==> config.mk <==
export PLATFORM = asap7
export DESIGN_NAME = lif_array
export DESIGN_NICKNAME = d
export VERILOG_FILES = /design/src/rtl/lif_pkg.sv /design/src/rtl/lif_update.sv /design/src/rtl/lif_array.sv
export SDC_FILE = /design/constraint.sdc
export NUM_CORES = 1
export LEC_CHECK = 0
export ABC_AREA = 1
export ABC_CLOCK_PERIOD_IN_PS = 860
export BUFFER_PORTS_ARGS = -buffer_cell BUFx2_ASAP7_75t_R
export CAP_MARGIN = 20
export CELL_PAD_IN_SITES_DETAIL_PLACEMENT = 0
export CELL_PAD_IN_SITES_GLOBAL_PLACEMENT = 1
export CORE_MARGIN = 2.5
export CORE_UTILIZATION = 47
export CORNER = BC
export CTS_BUF_LIST = BUFx4_ASAP7_75t_R BUFx8_ASAP7_75t_R BUFx16f_ASAP7_75t_R
export DETAILED_ROUTE_END_ITERATION = 10
export PLACE_DENSITY = 0.95
export RECOVER_POWER = 50
export SYNTH_ARGS = -nofsm -noshare
export SYNTH_HDL_FRONTEND = slang
export SYNTH_SLANG_ARGS = --single-unit
==> constraint.sdc <==
# times in ps, capacitances in fF
create_clock -name clk -period 860 [get_ports clk]
set_input_delay 172 -clock clk [delete_from_list [all_inputs] [get_ports clk]]
set_output_delay 172 -clock clk [all_outputs]
set_load 5 [all_outputs]
==> src/rtl/lif_pkg.sv <==
// Shared defaults, membrane type and saturating-add helper for the LIF neuron array.
package lif_pkg;

  localparam int LIF_WIDTH    = 8;
  localparam int LIF_BETA_W   = 3;
  localparam int LIF_REFRAC_W = 3;

  typedef logic [LIF_WIDTH-1:0] mem_t;

  // Adds two unsigned values and clips the result to w bits.
  function automatic logic [31:0] sat_add(input logic [31:0] a,
                                          input logic [31:0] b,
                                          input int unsigned w);
    logic [32:0] s;
    logic [32:0] max;
    s   = {1'b0, a} + {1'b0, b};
    max = (33'd1 << w) - 33'd1;
    return (s > max) ? max[31:0] : s[31:0];
  endfunction

endpackage

==> src/rtl/lif_update.sv <==
// Combinational single-neuron LIF datapath: leak, integrate, saturate, threshold, refractory.
module lif_update
  import lif_pkg::*;
#(
  parameter int WIDTH    = LIF_WIDTH,
  parameter int BETA_W   = LIF_BETA_W,
  parameter int REFRAC_W = LIF_REFRAC_W
) (
  input  logic [WIDTH-1:0]    i_mem,
  input  logic [WIDTH-1:0]    i_cur,
  input  logic [WIDTH-1:0]    i_threshold,
  input  logic [BETA_W-1:0]   i_beta,
  input  logic [REFRAC_W-1:0] i_refrac_len,
  input  logic [REFRAC_W-1:0] i_cnt,
  output logic [WIDTH-1:0]    o_mem,
  output logic [REFRAC_W-1:0] o_cnt,
  output logic                o_spike
);

  logic [WIDTH-1:0] w_kept;
  logic [WIDTH-1:0] w_sum;
  logic [WIDTH-1:0] w_thr;

  // beta = 0 shifts out nothing, so the whole membrane leaks away
  assign w_kept = i_mem - (i_mem >> i_beta);
  assign w_sum  = WIDTH'(sat_add(32'(w_kept), 32'(i_cur), WIDTH));
  assign w_thr  = (i_threshold == '0) ? WIDTH'(1) : i_threshold;

  always_comb begin
    o_mem   = w_sum;
    o_cnt   = i_cnt;
    o_spike = 1'b0;
    if (i_cnt != '0) begin
      o_mem = '0;
      o_cnt = i_cnt - REFRAC_W'(1);
    end else if (w_sum >= w_thr) begin
      o_spike = 1'b1;
      o_mem   = w_sum - w_thr;
      o_cnt   = i_refrac_len;
    end
  end

endmodule

==> src/rtl/lif_array.sv <==
// Time-multiplexed LIF neuron array sharing one update datapath, round-robin scheduled.
// Refractory counters are built only when LIF_ARRAY_REFRAC_EN is defined.
module lif_array
  import lif_pkg::*;
#(
  parameter int N_NEURONS = 4,
  parameter int WIDTH     = LIF_WIDTH,
  parameter int BETA_W    = LIF_BETA_W,
  parameter int REFRAC_W  = LIF_REFRAC_W
) (
  input  logic                         clk,
  input  logic                         rst_n,
  input  logic                         en,
  input  logic [N_NEURONS*WIDTH-1:0]   cur_in,
  input  logic [WIDTH-1:0]             threshold,
  input  logic [BETA_W-1:0]            beta,
  input  logic [REFRAC_W-1:0]          refrac_len,
  input  logic [$clog2(N_NEURONS)-1:0] sel,
  output logic [N_NEURONS-1:0]         spike,
  output logic [WIDTH-1:0]             state_out,
  output logic                         frame_done
);

  localparam int IDX_W = $clog2(N_NEURONS);
  localparam logic [IDX_W-1:0] LAST_IDX = IDX_W'(N_NEURONS - 1);

  logic [IDX_W-1:0]    r_idx;
  logic [WIDTH-1:0]    r_mem [N_NEURONS];
  logic [N_NEURONS-1:0] r_spike;
  logic [WIDTH-1:0]    r_state;
  logic                r_frame_done;

  logic [WIDTH-1:0]    w_cur;
  logic [WIDTH-1:0]    w_mem_nxt;
  logic [REFRAC_W-1:0] w_cnt_cur;
  logic [REFRAC_W-1:0] w_cnt_nxt;
  logic                w_spike;

  assign w_cur = cur_in[r_idx*WIDTH +: WIDTH];

  lif_update #(
    .WIDTH   (WIDTH),
    .BETA_W  (BETA_W),
    .REFRAC_W(REFRAC_W)
  ) u_update (
    .i_mem       (r_mem[r_idx]),
    .i_cur       (w_cur),
    .i_threshold (threshold),
    .i_beta      (beta),
    .i_refrac_len(refrac_len),
    .i_cnt       (w_cnt_cur),
    .o_mem       (w_mem_nxt),
    .o_cnt       (w_cnt_nxt),
    .o_spike     (w_spike)
  );

`ifdef LIF_ARRAY_REFRAC_EN
  logic [REFRAC_W-1:0] r_cnt [N_NEURONS];

  assign w_cnt_cur = r_cnt[r_idx];

  always_ff @(posedge clk or negedge rst_n) begin
    if (!rst_n) begin
      for (int i = 0; i < N_NEURONS; i++) r_cnt[i] <= '0;
    end else if (en) begin
      r_cnt[r_idx] <= w_cnt_nxt;
    end
  end
`else
  // Counter permanently zero: the datapath never enters its refractory branch.
  logic w_unused_cnt;
  assign w_cnt_cur    = '0;
  assign w_unused_cnt = ^w_cnt_nxt;
`endif

  always_ff @(posedge clk or negedge rst_n) begin
    if (!rst_n) begin
      r_idx        <= '0;
      r_spike      <= '0;
      r_state      <= '0;
      r_frame_done <= 1'b0;
      for (int i = 0; i < N_NEURONS; i++) r_mem[i] <= '0;
    end else begin
      // Reads the pre-update membrane when sel matches the neuron being written.
      r_state      <= r_mem[sel];
      r_frame_done <= en && (r_idx == LAST_IDX);
      if (en) begin
        r_mem[r_idx]   <= w_mem_nxt;
        r_spike[r_idx] <= w_spike;
        r_idx          <= (r_idx == LAST_IDX) ? '0 : r_idx + IDX_W'(1);
      end
    end
  end

  assign spike      = r_spike;
  assign state_out  = r_state;
  assign frame_done = r_frame_done;

endmodule

==> impl_metrics.tcl, run 1 <==
set metrics [dict create \
    outcome "finished clean" \
    dominantRegCellSynth "DFFASRHQNx1_ASAP7_75t_R" \
    hold_path_startpoint "r_mem[19]" \
    core_area_um2 172.9 \
    worstMarginPinSlew_ps 167.6 \
    cts_hold_buffers 0 \
    worst_clock_skew_ps 3.458 \
    netlist_area_um2 84.49 \
    worst_slew_margin_rel 0.4763 \
    final.min_clock_period_ps 747.2 \
    crit_required_ps 890 \
    cts_tree "done" \
    most-common-layout-cells "AOI21x1_ASAP7_75t_R, INVx1_ASAP7_75t_R, NOR2x1_ASAP7_75t_R" \
    timing.hold.worst_path_depth 2 \
    vias 6248 \
    worst_setup_hold_path_clk_slew_ps 22 \
    h_tree_levels 2 \
    cp_slowest_cell "FAx1_ASAP7_75t_R" \
    worstSetupStartpointType "input port" \
    placed_area_um2 91.36 \
    timing.final.hold_violations 0 \
    clock.fmax_mhz 1338 \
    ant_nets 0 \
    die_y_um 18.41 \
    detail_route.drc_violations 0 \
    drt-total-wl_um 1752 \
    cp_capture_type "flip-flop" \
    rr_endpoint "r_mem[14]" \
    synth.avg_cell_area_um2 0.1151 \
    post_route_cells_drive_above_1_share 0.1529 \
    diodes 0 \
    first_global_vias 5819 \
    clk-insertion-delay-late_ps 45 \
    count_of_endpoints_failing_setup_in_the_final_report 0 \
    final.setup.tns_ps 0 \
    report.final.slew_viol_count 0 \
    grt_first_pass_wirelength_um 2835 \
    yosysWarningCount 1 \
    ctsLongestPathBuffers 2 \
    worst_min_delay_path_class "reg2reg" \
    critical_path.max_fanout 10 \
    globalRouteOverflowTotal 0 \
    gpl.final_weighted_congestion 0.5620 \
    cts_setup_buffers 0 \
    category_of_the_most_critical_setup_path "in2reg" \
    grt_util_all_layers 0.06235 \
    synth-async-reset-ratio 1.000 \
    fp.dieArea_um2 338.8 \
    max_cap_violations 0 \
    finish.instance_area_um2 92.34 \
    ys_seq_elements 47 \
    post-dp-hpwl_um 1454 \
    rr_startpoint "r_idx[0]" \
    critical_path_arrival_ps 777 \
    total_number_of_placement_rows 48 \
    post_synth_inst_count 734 \
    nets 879 \
    final_critical_path_setup_slack_ps 112.8 \
    rsz0062_at_grt "false" \
    final_cycle_share 0.8689 \
    dr.pass1.iters 4 \
    drt-wirelength-per-cell_um 1.904 \
    synth_seq_area_share 0.2109 \
    cts_root_buffer "BUFx4_ASAP7_75t_R" \
    dp_worst_setup_slack_ps 71.19 \
    fillCellCount 973 \
    timing.critical_path.slowest_cell_delay_ps 49 \
    cts_buffers 5 \
    grt_start_max_net_pins 48 \
    worstHoldEndpoint "state_out[3]" \
    post_cts.resized_instances 0 \
    r2r.worst_path.cells 27 \
    initial_utilization 0.4888 \
    drt_iter0_drc 102 \
    relative_area_change_from_synthesis_to_final_layout_pct 9.284 \
    worst_hold_slack_ps 49.40 \
    synth_cell_type_count 34 \
    setup.reg_to_reg.worst_slack_ps 124 \
    port_buffers 60 \
    final_common_cell "AOI21x1_ASAP7_75t_R" \
    ios 64 \
    route.detailed.vias_per_inst 6.791 \
    die-width_um 18.41 \
    number_of_sinks_handled_by_clock_tree_synthesis 47 \
]
-- critical path, delay by kind of cell --
kind	cells	cell delay [ps]
AO/OA/AOI/OAI	11	187
buffers and inverters	9	180
adder cells (fa/ha/maj)	5	154
AND/OR/NAND/NOR	3	71
-- final cells by class --
class	instances	area (um2)	area share
tie cells	47	2.056	0.02226
inverters	120	5.424	0.05874
clock inverters	3	0.4811	0.005211
multi-input cells	536	58.36	0.6321
flip-flops and latches	47	17.82	0.1930
well taps	96	2.799	0.03032
repair buffers	66	4.884	0.05290
clock buffers	5	0.5103	0.005527
-- how the worst max path moves through the flow --
stage | cells after the start | start | endpoint | slack (ps)
floorplan | 28 | beta[0] | r_mem[19] | 126
global placement | 28 | beta[0] | r_mem[14] | 73
detailed placement | 28 | beta[0] | r_mem[14] | 71
CTS | 28 | beta[0] | r_mem[14] | 116
global route | 28 | beta[0] | r_mem[14] | 83
finish | 28 | beta[0] | r_mem[14] | 113
-- sequential cells by signal, indices dropped and copies added (netlist names) --
signal      cells
state_out       8
r_idx           2
frame_done      1
r_mem          32
spike           4
-- logic make-up (layout without fill, tap and decap cells) --
group,Yosys count,in the layout,synth area share
AO/OA/AOI/OAI,285,285,0.3812
XOR/XNOR,25,25,0.04745
adder cells (fa/ha/maj),5,5,0.01208
buffers and inverters,150,194,0.09784
flip-flops,47,47,0.2109
other,1,47,0.0005177
AND/OR/NAND/NOR,221,221,0.2500
-- cell usage after synthesis, types with 5 or more instances --
cell | number | area (um2)
AOI21x1_ASAP7_75t_R | 114 | 13.30
DFFASRHQNx1_ASAP7_75t_R | 47 | 17.82
NAND2x1_ASAP7_75t_R | 82 | 7.173
AO221x1_ASAP7_75t_R | 5 | 0.7290
XOR2x2_ASAP7_75t_R | 23 | 3.689
NOR3x1_ASAP7_75t_R | 5 | 0.8019
NOR2x2_ASAP7_75t_R | 5 | 0.7290
INVx2_ASAP7_75t_R | 8 | 0.4666
OAI21x1_ASAP7_75t_R | 97 | 11.31
AND3x1_ASAP7_75t_R | 5 | 0.4374
NOR2x1_ASAP7_75t_R | 101 | 8.835
BUFx3_ASAP7_75t_R | 5 | 0.4374
NAND3x1_ASAP7_75t_R | 10 | 1.604
FAx1_ASAP7_75t_R | 5 | 1.021
INVx1_ASAP7_75t_R | 110 | 4.811
AO21x1_ASAP7_75t_R | 55 | 4.811
AO22x1_ASAP7_75t_R | 8 | 1.050
AND2x2_ASAP7_75t_R | 6 | 0.5249
BUFx2_ASAP7_75t_R | 19 | 1.385
-- stage by stage --
step           instances  utilization
2_1_floorplan        780            -
3_3_place_gp         912       0.5285
3_5_place_dp         912       0.5285
4_1_cts              920       0.5342
5_1_grt              920       0.5342
6_report             920       0.5342
-- layer usage --
layer	routed length, um	vias up	GRT usage
M1	-	2507	-
M2	682	3416	0.1428
M3	863	291	0.1263
M4	163	34	0.01956
M5	44	0	0.01245
M6	0	0	0
M7	0	-	0
Power of run 1 is not shown: default switching activity piles up to over one toggle a cycle in this logic, so the estimate is an artifact.
==> run 2: changes to the inputs <==
Settings changed: PLACE_DENSITY 0.95 to 0.79, SETUP_SLACK_MARGIN set to 50.0.
==> impl_metrics.tcl, run 2 (same netlist as run 1, synthesis figures left out) <==
set metrics [dict create \
    final_common_cell "AOI21x1_ASAP7_75t_R" \
    globalRouteOverflowTotal 0 \
    cts_setup_buffers 0 \
    worstSetupStartpointType "flip-flop" \
    dr.pass1.iters 4 \
    worst_clock_skew_ps 3.571 \
    grt_first_pass_wirelength_um 3018 \
    dr.max_layer_used "M5" \
    vias 6376 \
    ctsLongestPathBuffers 2 \
    m3WireLength_um 940 \
    category_of_the_most_critical_setup_path "reg2reg" \
    worst_slew_margin_rel 0.4453 \
    post_route_cells_drive_above_1_share 0.1529 \
    worst_setup_hold_path_clk_slew_ps 22 \
    final.setup.tns_ps 0 \
    gpl.final_weighted_congestion 0.5793 \
    grt_start_max_net_pins 48 \
    core_area_um2 172.9 \
    diodes 0 \
    detail_route.drc_violations 0 \
    report.final.slew_viol_count 0 \
    nets 879 \
    flip_flop_count_of_the_largest_register_all_copies_and_words_added 32 \
    port_buffers 60 \
    cts_root_buffer "BUFx4_ASAP7_75t_R" \
    grt_util_all_layers 0.06756 \
    cts_hold_buffers 0 \
    final_cycle_share 0.8764 \
    worst_min_delay_path_class "reg2reg" \
    route.detailed.vias_per_inst 6.930 \
    outcome "finished clean" \
    drt-total-wl_um 1910 \
    wl_m2_um 743 \
    timing.final.hold_violations 0 \
    worstMarginPinSlew_ps 177.5 \
    count_of_endpoints_failing_setup_in_the_final_report 0 \
    ant_nets 0 \
    crit_required_ps 891 \
    initial_utilization 0.4888 \
    number_of_sinks_handled_by_clock_tree_synthesis 47 \
    max_flop_register "r_mem" \
    clock.fmax_mhz 1327 \
    rsz0062_at_grt "false" \
    timing.critical_path.slowest_cell_delay_ps 81 \
    die-width_um 18.41 \
    cp_capture_type "flip-flop" \
    critical_path.max_fanout 27 \
    max_cap_violations 0 \
    cts_buffers 5 \
    cp_slowest_cell "DFFASRHQNx1_ASAP7_75t_R" \
    total_number_of_placement_rows 48 \
    relative_area_change_from_synthesis_to_final_layout_pct 9.060 \
    h_tree_levels 2 \
    m4WireLength_um 134 \
    fp.dieArea_um2 338.8 \
    first_global_vias 6024 \
    post_cts.resized_instances 0 \
    final_critical_path_setup_slack_ps 106.3 \
    drt-wirelength-per-cell_um 2.076 \
    final.min_clock_period_ps 753.7 \
    dp_worst_setup_slack_ps 70.63 \
    most-common-layout-cells "AOI21x1_ASAP7_75t_R, INVx1_ASAP7_75t_R, NOR2x1_ASAP7_75t_R" \
    clk-insertion-delay-late_ps 45 \
    worst_hold_slack_ps 49.54 \
    die_y_um 18.41 \
    drt_iter0_drc 121 \
    critical_path_arrival_ps 785 \
    post-dp-hpwl_um 1587 \
    ios 64 \
    cts_tree "done" \
]
[run 2: cell count changes in the layout (fill, tap and decap cells not counted)]
cell,delta
INVx4_ASAP7_75t_R,+1
INVx2_ASAP7_75t_R,-1
INVx5_ASAP7_75t_R,+1
CKINVDCx5p33_ASAP7_75t_R,-1
[run 2: path summary, 6_finish.rpt]
kind | from | end | slack [ps] | cells past startpoint
max | r_idx[0] | r_mem[14] | 106 | 29
max in group asynchronous | rst_n | r_mem[18] | 668 | 1
min in group asynchronous | rst_n | state_out[2] | 146 | 1
max reg2reg | r_idx[0] | r_mem[14] | 106 | 29
min | r_mem[9] | state_out[1] | 50 | 2
min reg2reg | r_mem[9] | state_out[1] | 50 | 2
[run 2: per-stage QoR]
step / instance area (um2) / cells / utilization
finish: 92.15 / 920 / 0.5331
floorplan: 86.50 / 780 / -
CTS: 92.22 / 920 / 0.5335
global route: 92.15 / 920 / 0.5331
detailed placement: 91.42 / 912 / 0.5288
global placement: 91.42 / 912 / 0.5288
[run 2: metal layers]
layer | up-vias | global-route usage
M7 | - | 0
M6 | 0 | 0
M5 | 0 | 0.02137
M4 | 63 | 0.01533
M3 | 281 | 0.1382
M2 | 3525 | 0.1515
M1 | 2507 | -
[run 2: final cells by class]
type,count,area [um2]
tie cells,47,2.056
fillers,1013,80.71
multi-input cells,536,58.36
flip-flops and latches,47,17.82
well taps,96,2.799
inverters,120,5.424
repair buffers,66,4.884
clock inverters,3,0.2916
clock buffers,5,0.5103
[run 2: critical path, delay by kind of cell, from the launching register on]
| kind | cells | cell delay, ps |
|---|---|---|
| simple gates | 4 | 95 |
| buf+inv | 8 | 173 |
| compound gates | 12 | 213 |
| fa+ha+maj | 5 | 159 |
| flops | 1 | 81 |
Power of run 2 is left out for the same reason.
==> run 3: changes to the inputs <==
Settings changed: CAP_MARGIN 20 to unset, PLACE_DENSITY 0.79 to 0.82.
==> impl_metrics.tcl, run 3 (same netlist as run 1, synthesis figures left out) <==
set metrics [dict create \
    post_route_cells_drive_above_1_share 0.1519 \
    nets 879 \
    worstMarginPinSlew_ps 156.5 \
    m3WireLength_um 920 \
    cts_buffers 5 \
    drt-wirelength-per-cell_um 2.026 \
    die_y_um 18.41 \
    critical_path_buf_inv_count 8 \
    worst_slew_margin_rel 0.5110 \
    fp.dieArea_um2 338.8 \
    grt_first_pass_wirelength_um 2990 \
    flip_flop_count_of_the_largest_register_all_copies_and_words_added 32 \
    vias 6295 \
    max_flop_register "r_mem" \
    rsz0062_at_grt "false" \
    worst_clock_skew_ps 3.260 \
    final.min_clock_period_ps 734.3 \
    timing.final.hold_violations 0 \
    category_of_the_most_critical_setup_path "in2reg" \
    wl_m2_um 702 \
    route.detailed.vias_per_inst 6.850 \
    cts_tree "done" \
    outcome "finished clean" \
    detail_route.drc_violations 0 \
    most-common-layout-cells "AOI21x1_ASAP7_75t_R, INVx1_ASAP7_75t_R, NOR2x1_ASAP7_75t_R" \
    critical_path_arrival_ps 764 \
    count_of_endpoints_failing_setup_in_the_final_report 0 \
    clk-insertion-delay-late_ps 44 \
    diodes 0 \
    timing.critical_path.slowest_cell_delay_ps 50 \
    port_buffers 60 \
    grt_util_all_layers 0.06619 \
    cts_setup_buffers 0 \
    globalRouteOverflowTotal 0 \
    die-width_um 18.41 \
    grt_start_max_net_pins 48 \
    max_cap_violations 0 \
    crit_required_ps 889 \
    fillCellCount 958 \
    critical-path-top-delay-family "compound AO/OA/AOI/OAI gates" \
    post_cts.resized_instances 0 \
    ant_nets 0 \
    final_cycle_share 0.8538 \
    setup.reg_to_reg.worst_slack_ps 134 \
    number_of_sinks_handled_by_clock_tree_synthesis 47 \
    initial_utilization 0.4888 \
    cts_root_buffer "BUFx4_ASAP7_75t_R" \
    worstSetupStartpointType "input port" \
    post-dp-hpwl_um 1556 \
    relative_area_change_from_synthesis_to_final_layout_pct 8.922 \
    ctsLongestPathBuffers 2 \
    cts_hold_buffers 0 \
    first_global_vias 5954 \
    core_area_um2 172.9 \
    report.final.slew_viol_count 0 \
    gpl.final_weighted_congestion 0.5607 \
    m4WireLength_um 148 \
    ios 64 \
    clock.fmax_mhz 1362 \
    cp_slowest_cell "FAx1_ASAP7_75t_R" \
    drt-total-wl_um 1862 \
    cp_capture_type "flip-flop" \
    h_tree_levels 2 \
    dr.pass1.iters 4 \
    worst_setup_hold_path_clk_slew_ps 19 \
    total_number_of_placement_rows 48 \
    final.setup.tns_ps 0 \
    worst_min_delay_path_class "reg2reg" \
    drt_iter0_drc 123 \
    critical_path.max_fanout 14 \
    final_common_cell "AOI21x1_ASAP7_75t_R" \
]
[run 3: cell count changes in the layout (fill, tap and decap cells not counted)]
cell / before / now
INVx4_ASAP7_75t_R: 1 / 0
BUFx4_ASAP7_75t_R: 5 / 6
INVx3_ASAP7_75t_R: 2 / 3
INVx5_ASAP7_75t_R: 2 / 0
[run 3: final cells by class]
type	count	area, um2	share of cell area
Multi-Input combinational cell	536	58.36	0.6342
Sequential cell	47	17.82	0.1936
Inverter	120	5.424	0.05894
Timing Repair Buffer	66	4.884	0.05307
Tap cell	96	2.799	0.03042
Tie cell	47	2.056	0.02234
Clock buffer	6	0.6124	0.006654
Clock inverter	1	0.07290	0.0007921
[run 3: worst register-to-register path, delay by kind of cell (launching register included)]
kind	cells	stage delay (ps)
compound gates	12	227
simple gates	4	110
buf+inv	7	182
xor+xnor	1	27
flops	1	46
fa+ha+maj	4	121
[run 3: layer usage]
layer	part of all wire	track usage	up-vias
M4	0.079	0.01521	56
M7	0	0	-
M2	0.38	0.1474	3410
M1	-	-	2506
M5	0.048	0.02114	2
M3	0.49	0.1360	321
M6	0	0	0
[run 3: per-stage QoR]
| stage | util | worst slack (ps) | hold slack, ps | instances | cell area [um2] |
|---|---|---|---|---|---|
| 2_1_floorplan | - | 126.3 | 47.41 | 780 | 86.50 |
| 3_3_place_gp | 0.5285 | 84.98 | 49.36 | 912 | 91.36 |
| 3_5_place_dp | 0.5285 | 80.21 | 49.61 | 912 | 91.36 |
| 4_1_cts | 0.5325 | 125.1 | 48.36 | 919 | 92.04 |
| 5_1_grt | 0.5324 | 88.99 | 49.35 | 919 | 92.03 |
| 6_report | 0.5324 | 125.7 | 48.58 | 919 | 92.03 |
[run 3: path summary, 6_finish.rpt]
kind                                from           end  cells past startpoint
worst max-delay path             beta[0]     r_mem[22]                     27
worst min-delay path            r_mem[9]  state_out[1]                      2
worst max register to register  r_idx[0]     r_mem[22]                     28
worst min register to register  r_mem[9]  state_out[1]                      2
max in group asynchronous          rst_n      spike[2]                      1
min in group asynchronous          rst_n     r_mem[13]                      1
Power of run 3 is left out for the same reason.
